[src/rtl/sum_accum_if.sv]
// sum_accum_if: handshake bundle between the adder-sum source, the frame accumulator
// and the frame-total sink.
//   iEn    - input-side enable (source -> block)
//   iClr   - synchronous clear (source -> block)
//   iValid - iData carries a sum (source -> block)
//   iData  - unsigned IBITWIDTH-bit sum (source -> block)
//   oReady - block accepts iData this cycle (block -> source)
//   oValid - oData holds a completed frame total (block -> sink)
//   oData  - unsigned OBITWIDTH-bit frame total (block -> sink)
//   iReady - sink takes oData this cycle (sink -> block)
// Modport slave is the accumulator side, master is the environment side.
interface sum_accum_if #(
  parameter int unsigned IBITWIDTH = 33,
  parameter int unsigned ACCLEN    = 4
);
  localparam int unsigned OBITWIDTH = IBITWIDTH + $clog2(ACCLEN);

  logic                 iEn;
  logic                 iClr;
  logic                 iValid;
  logic [IBITWIDTH-1:0] iData;
  logic                 oReady;
  logic                 oValid;
  logic [OBITWIDTH-1:0] oData;
  logic                 iReady;

  modport slave (
    input  iEn, iClr, iValid, iData, iReady,
    output oReady, oValid, oData
  );

  modport master (
    output iEn, iClr, iValid, iData, iReady,
    input  oReady, oValid, oData
  );
endinterface

[src/rtl/sum_accum.sv]
// sum_accum: accumulates ACCLEN consecutive accepted adder sums into one frame total and
// presents it through a one-entry output register with a valid/ready handshake. The next
// frame keeps accumulating while the previous total waits for the sink.
// Ports:
//   iClk  - clock, rising edge
//   iRstN - asynchronous active-low reset
//   bus   - sum_accum_if.slave: iEn/iClr/iValid/iData/oReady on the input side,
//           oValid/oData/iReady on the output side
// ACCLEN must be >= 2.
module sum_accum #(
  parameter int unsigned IBITWIDTH = 33,
  parameter int unsigned ACCLEN    = 4
) (
  input logic         iClk,
  input logic         iRstN,
  sum_accum_if.slave  bus
);
  localparam int unsigned OBITWIDTH = IBITWIDTH + $clog2(ACCLEN);
  localparam int unsigned CntW      = $clog2(ACCLEN);
  localparam logic [CntW-1:0] LastCnt = CntW'(ACCLEN - 1);

  logic [OBITWIDTH-1:0] r_acc, w_acc_d;
  logic [OBITWIDTH-1:0] r_data, w_data_d;
  logic [CntW-1:0]      r_cnt, w_cnt_d;
  logic                 r_valid, w_valid_d;
  logic [OBITWIDTH-1:0] w_sum;
  logic                 w_last, w_stall, w_ready, w_accept;

  assign w_last = (r_cnt == LastCnt);
  // Only the frame-completing sample must wait for the output register to be free;
  // iReady frees it in the same cycle, hence the combinational iReady->oReady path.
  assign w_stall  = w_last & r_valid & ~bus.iReady;
  assign w_ready  = bus.iEn & ~bus.iClr & ~w_stall;
  assign w_accept = bus.iValid & w_ready;
  assign w_sum    = r_acc + OBITWIDTH'(bus.iData);

  always_comb begin
    w_acc_d   = r_acc;
    w_cnt_d   = r_cnt;
    w_data_d  = r_data;
    w_valid_d = r_valid;
    if (bus.iClr) begin
      w_acc_d   = '0;
      w_cnt_d   = '0;
      w_data_d  = '0;
      w_valid_d = 1'b0;
    end else begin
      // Drain first; a completing frame below overrides it so there is no bubble.
      if (r_valid && bus.iReady) begin
        w_valid_d = 1'b0;
      end
      if (w_accept) begin
        if (w_last) begin
          w_data_d  = w_sum;
          w_valid_d = 1'b1;
          w_acc_d   = '0;
          w_cnt_d   = '0;
        end else begin
          w_acc_d = w_sum;
          w_cnt_d = r_cnt + 1'b1;
        end
      end
    end
  end

  always_ff @(posedge iClk or negedge iRstN) begin
    if (!iRstN) begin
      r_acc   <= '0;
      r_cnt   <= '0;
      r_data  <= '0;
      r_valid <= 1'b0;
    end else begin
      r_acc   <= w_acc_d;
      r_cnt   <= w_cnt_d;
      r_data  <= w_data_d;
      r_valid <= w_valid_d;
    end
  end

  assign bus.oReady = w_ready;
  assign bus.oValid = r_valid;
  assign bus.oData  = r_data;
endmodule

[src/flat_wrapper.sv]
// flat-port wrapper written by rule: the top's interface ports become plain ports
module sum_accum_flat 
#(
  parameter int unsigned IBITWIDTH = 33,
  parameter int unsigned ACCLEN    = 4
)
  (iClk, iRstN, bus_iEn, bus_iClr, bus_iValid, bus_iData, bus_iReady, bus_oReady, bus_oValid, bus_oData);
  sum_accum_if #(.IBITWIDTH(IBITWIDTH), .ACCLEN(ACCLEN)) bus_i ();
  input logic iClk;
  input logic iRstN;
  input wire logic [$bits(bus_i.iEn)-1:0] bus_iEn;
  input wire logic [$bits(bus_i.iClr)-1:0] bus_iClr;
  input wire logic [$bits(bus_i.iValid)-1:0] bus_iValid;
  input wire logic [$bits(bus_i.iData)-1:0] bus_iData;
  input wire logic [$bits(bus_i.iReady)-1:0] bus_iReady;
  output wire logic [$bits(bus_i.oReady)-1:0] bus_oReady;
  output wire logic [$bits(bus_i.oValid)-1:0] bus_oValid;
  output wire logic [$bits(bus_i.oData)-1:0] bus_oData;
  assign bus_i.iEn = bus_iEn;
  assign bus_i.iClr = bus_iClr;
  assign bus_i.iValid = bus_iValid;
  assign bus_i.iData = bus_iData;
  assign bus_i.iReady = bus_iReady;
  assign bus_oReady = bus_i.oReady;
  assign bus_oValid = bus_i.oValid;
  assign bus_oData = bus_i.oData;
  sum_accum #(.IBITWIDTH(IBITWIDTH), .ACCLEN(ACCLEN)) u_core (.iClk(iClk), .iRstN(iRstN), .bus(bus_i));
endmodule
[config.mk]
export PLATFORM = asap7
export DESIGN_NAME = sum_accum_flat
export DESIGN_NICKNAME = d
export VERILOG_FILES = /design/src/rtl/sum_accum_if.sv /design/src/rtl/sum_accum.sv /design/src/flat_wrapper.sv
export SDC_FILE = /design/constraint.sdc
export NUM_CORES = 1
export LEC_CHECK = 0
export BUFFER_PORTS_ARGS = -buffer_cell BUFx2_ASAP7_75t_R
export CAP_MARGIN = 10
export CORE_ASPECT_RATIO = 0.75
export CORE_MARGIN = 2.5
export CORE_UTILIZATION = 48
export CORNER = BC
export CTS_CLUSTER_SIZE = 16
export DETAILED_ROUTE_END_ITERATION = 6
export PLACE_DENSITY_LB_ADDON = 0.3
export RECOVER_POWER = 25
export SLEW_MARGIN = 15
export SYNTH_ARGS = -nofsm -noshare
export SYNTH_HDL_FRONTEND = slang
export SYNTH_SLANG_ARGS = --single-unit
[constraint.sdc]
# times in ps, capacitances in fF
create_clock -name iClk -period 390 [get_ports iClk]
set_clock_uncertainty 5 [all_clocks]
set_input_delay 39 -clock iClk [delete_from_list [all_inputs] [get_ports iClk]]
set_output_delay 39 -clock iClk [all_outputs]
set_load 2 [all_outputs]
==> results of run 1 <==
-- where the power goes --
part	internal (mW)	switching, mW
combinational	0.485	0.498
clock	0.0920	0.113
sequential	0.267	0.0583
-- sequential cells by signal (all words and copies together) (netlist names) --
| name | flops |
|---|---|
| u_core.r_acc | 35 |
| u_core.bus.oData | 35 |
| u_core.r_cnt | 2 |
| u_core.bus.oValid | 1 |
-- kinds of logic (layout without fill, tap and decap cells) --
logic type      Yosys count  count (layout)  synth area share, %
other cells               1              73               0.0493
simple gates            221             221                 23.5
fa+ha+maj                19              19                 2.89
buf+inv                 111             187                 6.24
compound gates          178             178                 24.9
xor+xnor                 62              62                 11.2
flops                    73              73                 31.2
-- cell type report --
cell class / instances / area [µm²] / share of cell area [%]
Tap cell: 84 / 2.45 / 2.43
Tie cell: 73 / 3.19 / 3.17
Inverter: 90 / 3.94 / 3.91
Clock buffer: 11 / 1.33 / 1.32
Clock inverter: 5 / 0.642 / 0.637
Timing Repair Buffer: 81 / 5.96 / 5.92
Multi-Input combinational cell: 480 / 55.5 / 55.1
Sequential cell: 73 / 27.7 / 27.5
-- Yosys cell counts (all sizes together), types with 8 or more instances --
| cell | instances |
|---|---|
| INV | 90 |
| OA21 | 15 |
| AO221 | 11 |
| AO21 | 38 |
| DFFASRHQN | 73 |
| AND2 | 61 |
| OAI22 | 14 |
| OA211 | 20 |
| NAND2 | 27 |
| OR3 | 34 |
| AO31 | 8 |
| NOR2 | 23 |
| AOI21 | 13 |
| AND3 | 31 |
| OR2 | 17 |
| OAI21 | 19 |
| BUF | 21 |
| AO32 | 18 |
| AND4 | 9 |
| MAJ | 18 |
| XNOR2 | 57 |
-- worst paths after layout --
check                                                 startpoint                               end  slack, ps
worst min register to register  u_core.bus.oData[22]$_DFFE_PN0P_  u_core.bus.oData[22]$_DFFE_PN0P_         34
worst min-delay path                                  bus_iReady       u_core.bus.oValid$_DFF_PN0_          5
worst max-delay path                 u_core.r_cnt[0]$_DFFE_PN0P_      u_core.r_acc[31]$_DFFE_PN0P_         57
worst max register to register       u_core.r_cnt[0]$_DFFE_PN0P_      u_core.r_acc[31]$_DFFE_PN0P_         57
max in group asynchronous                                  iRstN  u_core.bus.oData[24]$_DFFE_PN0P_        265
min in group asynchronous                                  iRstN   u_core.bus.oData[6]$_DFFE_PN0P_          5
-- per-layer routing --
metal	vias up	part of all wire, %
M1	2531	-
M2	3839	39
M3	539	43
M4	44	14
M5	2	3.2
M6	0	0
M7	-	0
-- metrics by stage --
stage | setup slack (ps) | instances | cell area (µm²) | utilization [%] | hold WS, ps
after floorplan | 108 | 737 | 91.9 | - | 17.1
after global placement | 75.2 | 880 | 98.7 | 55.6 | 33.1
after detailed placement | 68.9 | 880 | 98.7 | 55.6 | 33.9
after CTS | 65.5 | 897 | 101 | 56.7 | 3.16
after global routing | 48.0 | 897 | 101 | 56.7 | 1.81
final | 57.1 | 897 | 101 | 56.7 | 4.68
-- critical path: cells and delay by family, from the launching register on --
kind | cells | cell delay [ps]
and+or+nand+nor | 8 | 238
DFF | 1 | 56
AOI/OAI and AO/OA | 1 | 8
==> flow_metrics.tcl, run 1 <==
set metrics [dict create \
    ant_nets 0 \
    grt_max_degree 41 \
    wl_m3_um 948 \
    cp_cell_sequence "OR4x1, AND3x1, AND2x4, NOR2x2, NOR2x1, AND2x2, AND5x1, AOI21x1, NAND2x1" \
    dp_hpwl_um 1690 \
    syn_area_per_cell_um2 0.134 \
    drcViolationCount 0 \
    power.total_mw 1.51 \
    setup_tns_ps 0 \
    required_ps 421 \
    start_util_pct 50.0 \
    timing.critical_path.from_type "register" \
    slew_violations 0 \
    crit_fanout 23 \
    cts.hold.buffers_added 1 \
    syn_inst 665 \
    ys_ff_latch 73 \
    grt_overflow 0 \
    async_reset_ff_share_pct 100 \
    endpoint_kind "register" \
    routed_wirelength_um 2200 \
    slew-limit-headroom_pct 45.8 \
    dr.pass1.iters 4 \
    track_usage_pct 7.43 \
    grt.m3_usage_pct 12.8 \
    cts_tree "built" \
    grt_first_pass_wirelength_um 3320 \
    dr_wl_m4_um 314 \
    cts-resized-gates 0 \
    via_per_inst 7.75 \
    grt_setup_unrepaired "no" \
    setup_viol 0 \
    top_usage_layer "M2" \
    area_delta_synth_final_pct 13.4 \
    cp_slowest_cell "DFFASRHQNx1" \
    cts_made_buffers 9 \
    min_period_ps 333 \
    hold_depth 3 \
    power_density_nw_per_um2 15000 \
    die-area_um2 347 \
    peakVddDrop_v 0.00541 \
    cts_setup_buffers 0 \
    synth_area_leader_cell "DFFASRHQNx1" \
    ys.flop_type "DFFASRHQNx1" \
    layout_commonest_cell "INVx1" \
    hold_viol 0 \
    fill_cells 946 \
    path_clk_slew_ps 19 \
    rr_worst_depth 9 \
    cts_max_level 3 \
    fmax_mhz 3000 \
    holdCritPathClass "in -> reg" \
    leakage_nw 57.6 \
    port_buffers 75 \
    core_um2 178 \
    slowest_delay_ps 56 \
    io_pins 76 \
    m2_length_um 864 \
    final_nets 848 \
    outcome "completed" \
    worst_pin_slew_ps 173 \
    grtUsagem4_pct 3.26 \
    clockRootBuffer "BUFx4" \
    clkLatencyLatePin_ps 49 \
    die-width_um 20.7 \
    final_cell_mix "INVx1 (90), BUFx2 (77), DFFASRHQNx1 (73), TIEHIx1 (73), AND2x2 (59)" \
    synth.area.top_cells "DFFASRHQNx1 (31%), XNOR2x2 (9.9%), AND2x2 (5.8%)" \
    rows 42 \
    drt_iter0_markers 161 \
    vias 6955 \
    cts_buffer_depth 2 \
    period_share_pct 85.4 \
    yosys.area.top_type_share_pct 31.2 \
    worstSetupPathType "reg -> reg" \
    grt.m2_usage_pct 18.4 \
    synth_area_um2 88.8 \
    cts_sinks 73 \
    grt_pass1_vias 6018 \
    n_antenna_cell 0 \
    drive_gt1_share_pct 38.3 \
    worst_ep_arrival_time_ps 364 \
    ys_seq_area_share_pct 31.2 \
    die_height_um 16.8 \
    place.gp.congestion 0.590 \
    drv_cap 0 \
    yosys.cell_types.count 48 \
    yosysWarningCount 1 \
    wl_per_cell_um 2.45 \
]
Power figures use the tool's default switching activity.
==> run 2, diff against run 1 <==
--- a/config.mk
+++ b/config.mk
@@ -14,7 +14,7 @@
 export CTS_CLUSTER_SIZE = 16
 export DETAILED_ROUTE_END_ITERATION = 6
 export PLACE_DENSITY_LB_ADDON = 0.3
-export RECOVER_POWER = 25
+export RECOVER_POWER = 100
 export SLEW_MARGIN = 15
 export SYNTH_ARGS = -nofsm -noshare
 export SYNTH_HDL_FRONTEND = slang
==> flow_metrics.tcl, run 2 (synthesis results as in run 1) <==
set metrics [dict create \
    final_nets 848 \
    clkLatencyLatePin_ps 50 \
    drv_cap 0 \
    cts.hold.buffers_added 1 \
    holdCritPathClass "in -> async" \
    fill_cells 952 \
    hold_viol 0 \
    slowest_delay_ps 56 \
    cts_setup_buffers 0 \
    place_ws_ps 68.9 \
    grt_setup_unrepaired "no" \
    cp_common_cell "AND2x2" \
    start_util_pct 50.0 \
    io_pins 76 \
    grt_pass1_vias 6018 \
    ant_nets 0 \
    timing.hold.ws_ps 4.92 \
    regArea_um2 27.7 \
    routed_wirelength_um 2190 \
    cpLargestDelayFamily "simple AND/OR/NAND/NOR gates" \
    core_um2 178 \
    finish.utilization_pct 56.6 \
    crit_fanout 23 \
    required_ps 421 \
    cts_max_level 3 \
    setup_viol 0 \
    n_antenna_cell 0 \
    cts_buffer_depth 2 \
    die-area_um2 347 \
    power_density_nw_per_um2 15000 \
    cts_tree "built" \
    cts_made_buffers 9 \
    final_cell_mix "INVx1 (90), BUFx2 (79), DFFASRHQNx1 (73), TIEHIx1 (73), AND2x2 (60)" \
    area_delta_synth_final_pct 13.2 \
    dr.pass1.iters 4 \
    cp_cell_sequence "OR4x1, AND3x1, AND2x2, NOR2x2, NOR2x1, AND2x2, AND5x1, AOI21x1, NAND2x1" \
    wl_per_cell_um 2.44 \
    worst_ep_arrival_time_ps 380 \
    min_period_ps 349 \
    port_buffers 75 \
    drive_gt1_share_pct 37.8 \
    outcome "completed" \
    grt_overflow 0 \
    rows 42 \
    die-width_um 20.7 \
    crit_buf_inv 0 \
    multi_input_area_um2 55.4 \
    layout_commonest_cell "INVx1" \
    cts_sinks 73 \
    track_usage_pct 7.43 \
    clockRootBuffer "BUFx4" \
    slew_violations 0 \
    grt_max_degree 41 \
    cts-resized-gates 0 \
    leakage_nw 57.3 \
    via_per_inst 7.74 \
    fmax_mhz 2870 \
    setup_slack_ps 41.5 \
    period_share_pct 89.4 \
    timing.critical_path.from_type "register" \
    die_height_um 16.8 \
    dp_hpwl_um 1690 \
    place.gp.congestion 0.590 \
    cp_slowest_cell "DFFASRHQNx1" \
    worstSetupPathType "reg -> reg" \
    path_clk_slew_ps 19 \
    slew-limit-headroom_pct 46.3 \
    drcViolationCount 0 \
    endpoint_kind "register" \
    grt_first_pass_wirelength_um 3320 \
    peakVddDrop_v 0.00541 \
    vias 6946 \
    setup_tns_ps 0 \
    drt_iter0_markers 153 \
    worst_pin_slew_ps 172 \
]
[run 2: changes by cell type in the layout (fill, tap and decap cells not counted)]
cell	change
AND2x2	+1
AND2x4	-1
AND3x1	+1
AND3x2	-1
AO221x1	+1
AO221x2	-1
BUFx2	+2
BUFx3	-2
NAND2x1	+1
NAND2x2	-1
OR3x1	+1
OR3x2	-1
[run 2: final timing paths]
kind | startpoint | slack [ps] | depth (start not counted) | to
worst max-delay path | u_core.r_cnt[0]$_DFFE_PN0P_ | 41 | 9 | u_core.r_acc[31]$_DFFE_PN0P_
worst min-delay path | iRstN | 5 | 2 | u_core.bus.oData[6]$_DFFE_PN0P_
max in group asynchronous | iRstN | 265 | 3 | u_core.bus.oData[24]$_DFFE_PN0P_
worst max register to register | u_core.r_cnt[0]$_DFFE_PN0P_ | 41 | 9 | u_core.r_acc[31]$_DFFE_PN0P_
min in group iClk | bus_iReady | 5 | 3 | u_core.bus.oValid$_DFF_PN0_
worst min register to register | u_core.bus.oData[22]$_DFFE_PN0P_ | 34 | 1 | u_core.bus.oData[22]$_DFFE_PN0P_
[run 2: worst register-to-register path: stages, from the launching register on]
cell and delay (ps):
DFFASRHQNx1 56, OR4x1 18, AND3x1 24, AND2x2 37, NOR2x2 47, NOR2x1 50
AND2x2 44, AND5x1 37, AOI21x1 9, NAND2x1 10
[run 2: metrics by stage]
step	instances	power, mW	area, µm²
6_report	897	1.51	101
3_3_place_gp	880	1.30	98.7
5_1_grt	897	1.56	101
3_5_place_dp	880	1.30	98.7
4_1_cts	897	1.51	101
2_1_floorplan	737	1.19	91.9
[run 2: metal layers]
metal	global-route usage, %	wire length [µm]
M7	0	0
M6	0	0
M5	1.92	72
M4	3.26	318
M3	12.8	938
M2	18.4	862
[run 2: area by class of cell]
cell class / count / share of cell area [%]
Clock inverter: 5 / 0.638
Sequential cell: 73 / 27.5
Timing Repair Buffer: 81 / 5.90
Multi-Input combinational cell: 480 / 55.1
Tie cell: 73 / 3.18
Inverter: 90 / 3.92
Clock buffer: 11 / 1.32
Tap cell: 84 / 2.44
[run 2: power by group]
group | total (mW) | leakage, nW | switching [mW] | internal, mW
logic | 0.981 | 48.3 | 0.497 | 0.483
registers | 0.325 | 7.62 | 0.0583 | 0.267
clock network | 0.205 | 1.39 | 0.113 | 0.0920
total | 1.51 | 57.3 | 0.669 | 0.842
==> run 3, diff against run 2 <==
--- a/config.mk
+++ b/config.mk
@@ -7,6 +7,8 @@
 export LEC_CHECK = 0
 export BUFFER_PORTS_ARGS = -buffer_cell BUFx2_ASAP7_75t_R
 export CAP_MARGIN = 10
+export CELL_PAD_IN_SITES_DETAIL_PLACEMENT = 0
+export CELL_PAD_IN_SITES_GLOBAL_PLACEMENT = 1
 export CORE_ASPECT_RATIO = 0.75
 export CORE_MARGIN = 2.5
 export CORE_UTILIZATION = 48
==> flow_metrics.tcl, run 3 (synthesis results as in run 1) <==
set metrics [dict create \
    outcome "completed" \
    peakVddDrop_v 0.00618 \
    holdCritPathClass "in -> reg" \
    grt_pass1_vias 6210 \
    io_pins 76 \
    leakage_nw 57.5 \
    dp_hpwl_um 1730 \
    cts_max_level 3 \
    drcViolationCount 0 \
    regArea_um2 27.7 \
    path_clk_slew_ps 21 \
    wl_per_cell_um 2.52 \
    min_period_ps 351 \
    rr_endpoint "u_core.r_acc[31]$_DFFE_PN0P_" \
    cp_slowest_cell "DFFASRHQNx1" \
    placed_area_um2 98.7 \
    drt_iter0_markers 141 \
    cp_common_cell "AND2x2" \
    die-area_um2 347 \
    grt_setup_unrepaired "no" \
    cpLargestDelayFamily "simple AND/OR/NAND/NOR gates" \
    setup_viol 0 \
    die-width_um 20.7 \
    grt_max_degree 54 \
    final_nets 847 \
    start_util_pct 50.0 \
    area_delta_synth_final_pct 13.2 \
    ant_nets 0 \
    hold_start "bus_iReady" \
    port_buffers 75 \
    rr_worst_depth 9 \
    via_per_inst 7.79 \
    cts_setup_buffers 0 \
    hold_viol 0 \
    cts_buffer_depth 2 \
    crit_fanout 23 \
    drv_cap 0 \
    setup_tns_ps 0 \
    fin_area_um2 100 \
    track_usage_pct 7.66 \
    vias 6981 \
    die_height_um 16.8 \
    rows 42 \
    cts_sinks 73 \
    dr.pass1.iters 4 \
    core_um2 178 \
    multi_input_area_um2 55.4 \
    timing.critical_path.from_type "register" \
    fmax_mhz 2850 \
    period_share_pct 90.0 \
    slew_violations 0 \
    hold_end "u_core.bus.oValid$_DFF_PN0_" \
    grt_overflow 0 \
    layout_commonest_cell "INVx1" \
    required_ps 421 \
    routed_wirelength_um 2260 \
    slowest_delay_ps 56 \
    power_density_nw_per_um2 15300 \
    place.gp.congestion 0.575 \
    worst_pin_slew_ps 203 \
    cts_made_buffers 9 \
    rr_startpoint "u_core.r_cnt[0]$_DFFE_PN0P_" \
    cts.hold.buffers_added 0 \
    endpoint_kind "register" \
    clockRootBuffer "BUFx4" \
    clkLatencyLatePin_ps 49 \
    worst_ep_arrival_time_ps 382 \
    fill_cells 982 \
    reg2reg_slack_ps 39 \
    dp.cells 880 \
    cp_cell_sequence "OR4x1, AND3x1, AND2x2, NOR2x2, NOR2x1, AND2x2, AND5x1, AOI21x1, NAND2x1" \
    crit_buf_inv 0 \
    cts_tree "built" \
    finalNonFillerCells 896 \
    grt_first_pass_wirelength_um 3410 \
    slew-limit-headroom_pct 36.7 \
    worstSetupPathType "reg -> reg" \
    finish.utilization_pct 56.6 \
    n_antenna_cell 0 \
    drive_gt1_share_pct 37.7 \
    final_cell_mix "INVx1 (90), BUFx2 (78), DFFASRHQNx1 (73), TIEHIx1 (73), AND2x2 (60)" \
    cts-resized-gates 0 \
    hold_depth 3 \
]
## run 3: metal layers
metal	vias up	track usage, %	routed length [µm]
M5	0	1.80	70
M2	3889	19.0	916
M1	2529	-	-
M6	0	0	0
M7	-	0	0
M3	515	13.4	957
M4	48	3.20	318
## run 3: how the worst max path moves through the flow
| stage | cells after the start | slack [ps] | startpoint | to |
|---|---|---|---|---|
| 6_report | 9 | 39 | u_core.r_cnt[0]$_DFFE_PN0P_ | u_core.r_acc[31]$_DFFE_PN0P_ |
| 5_1_grt | 9 | 31 | u_core.r_cnt[0]$_DFFE_PN0P_ | u_core.r_acc[31]$_DFFE_PN0P_ |
| 4_1_cts | 9 | 62 | u_core.r_cnt[0]$_DFFE_PN0P_ | u_core.r_acc[31]$_DFFE_PN0P_ |
| 3_5_place_dp | 9 | 65 | u_core.r_cnt[0]$_DFFE_PN0P_ | u_core.r_acc[31]$_DFFE_PN0P_ |
| 3_3_place_gp | 9 | 75 | u_core.r_cnt[0]$_DFFE_PN0P_ | u_core.r_acc[31]$_DFFE_PN0P_ |
| 2_1_floorplan | 11 | 108 | u_core.r_acc[0]$_DFFE_PN0P_ | u_core.bus.oData[30]$_DFFE_PN0P_ |
## run 3: per-stage QoR
stage	power, mW	hold slack [ps]	setup WS [ps]
after floorplan	1.19	17.1	108
after global placement	1.30	33.0	75.4
after detailed placement	1.30	33.4	65.3
after CTS	1.53	3.24	61.9
after global routing	1.58	2.72	30.5
final	1.54	3.51	38.8
## run 3: report_power, final
part	internal, mW	switching [mW]
sequential	0.267	0.0577
clock	0.114	0.116
combinational	0.483	0.498
total	0.864	0.672
## run 3: area by class of cell
class                   instances  area share, %
multi-input cells             480           55.1
flip-flops and latches         73           27.5
repair buffers                 80           5.83
inverters                      90           3.92
tie cells                      73           3.18
well taps                      84           2.44
clock buffers                  12           1.61
clock inverters                 4          0.363
## run 3: tightest hold or removal path: stages
cell,delay (ps)
BUFx2,11
NOR2x1,6
OA21x2,16
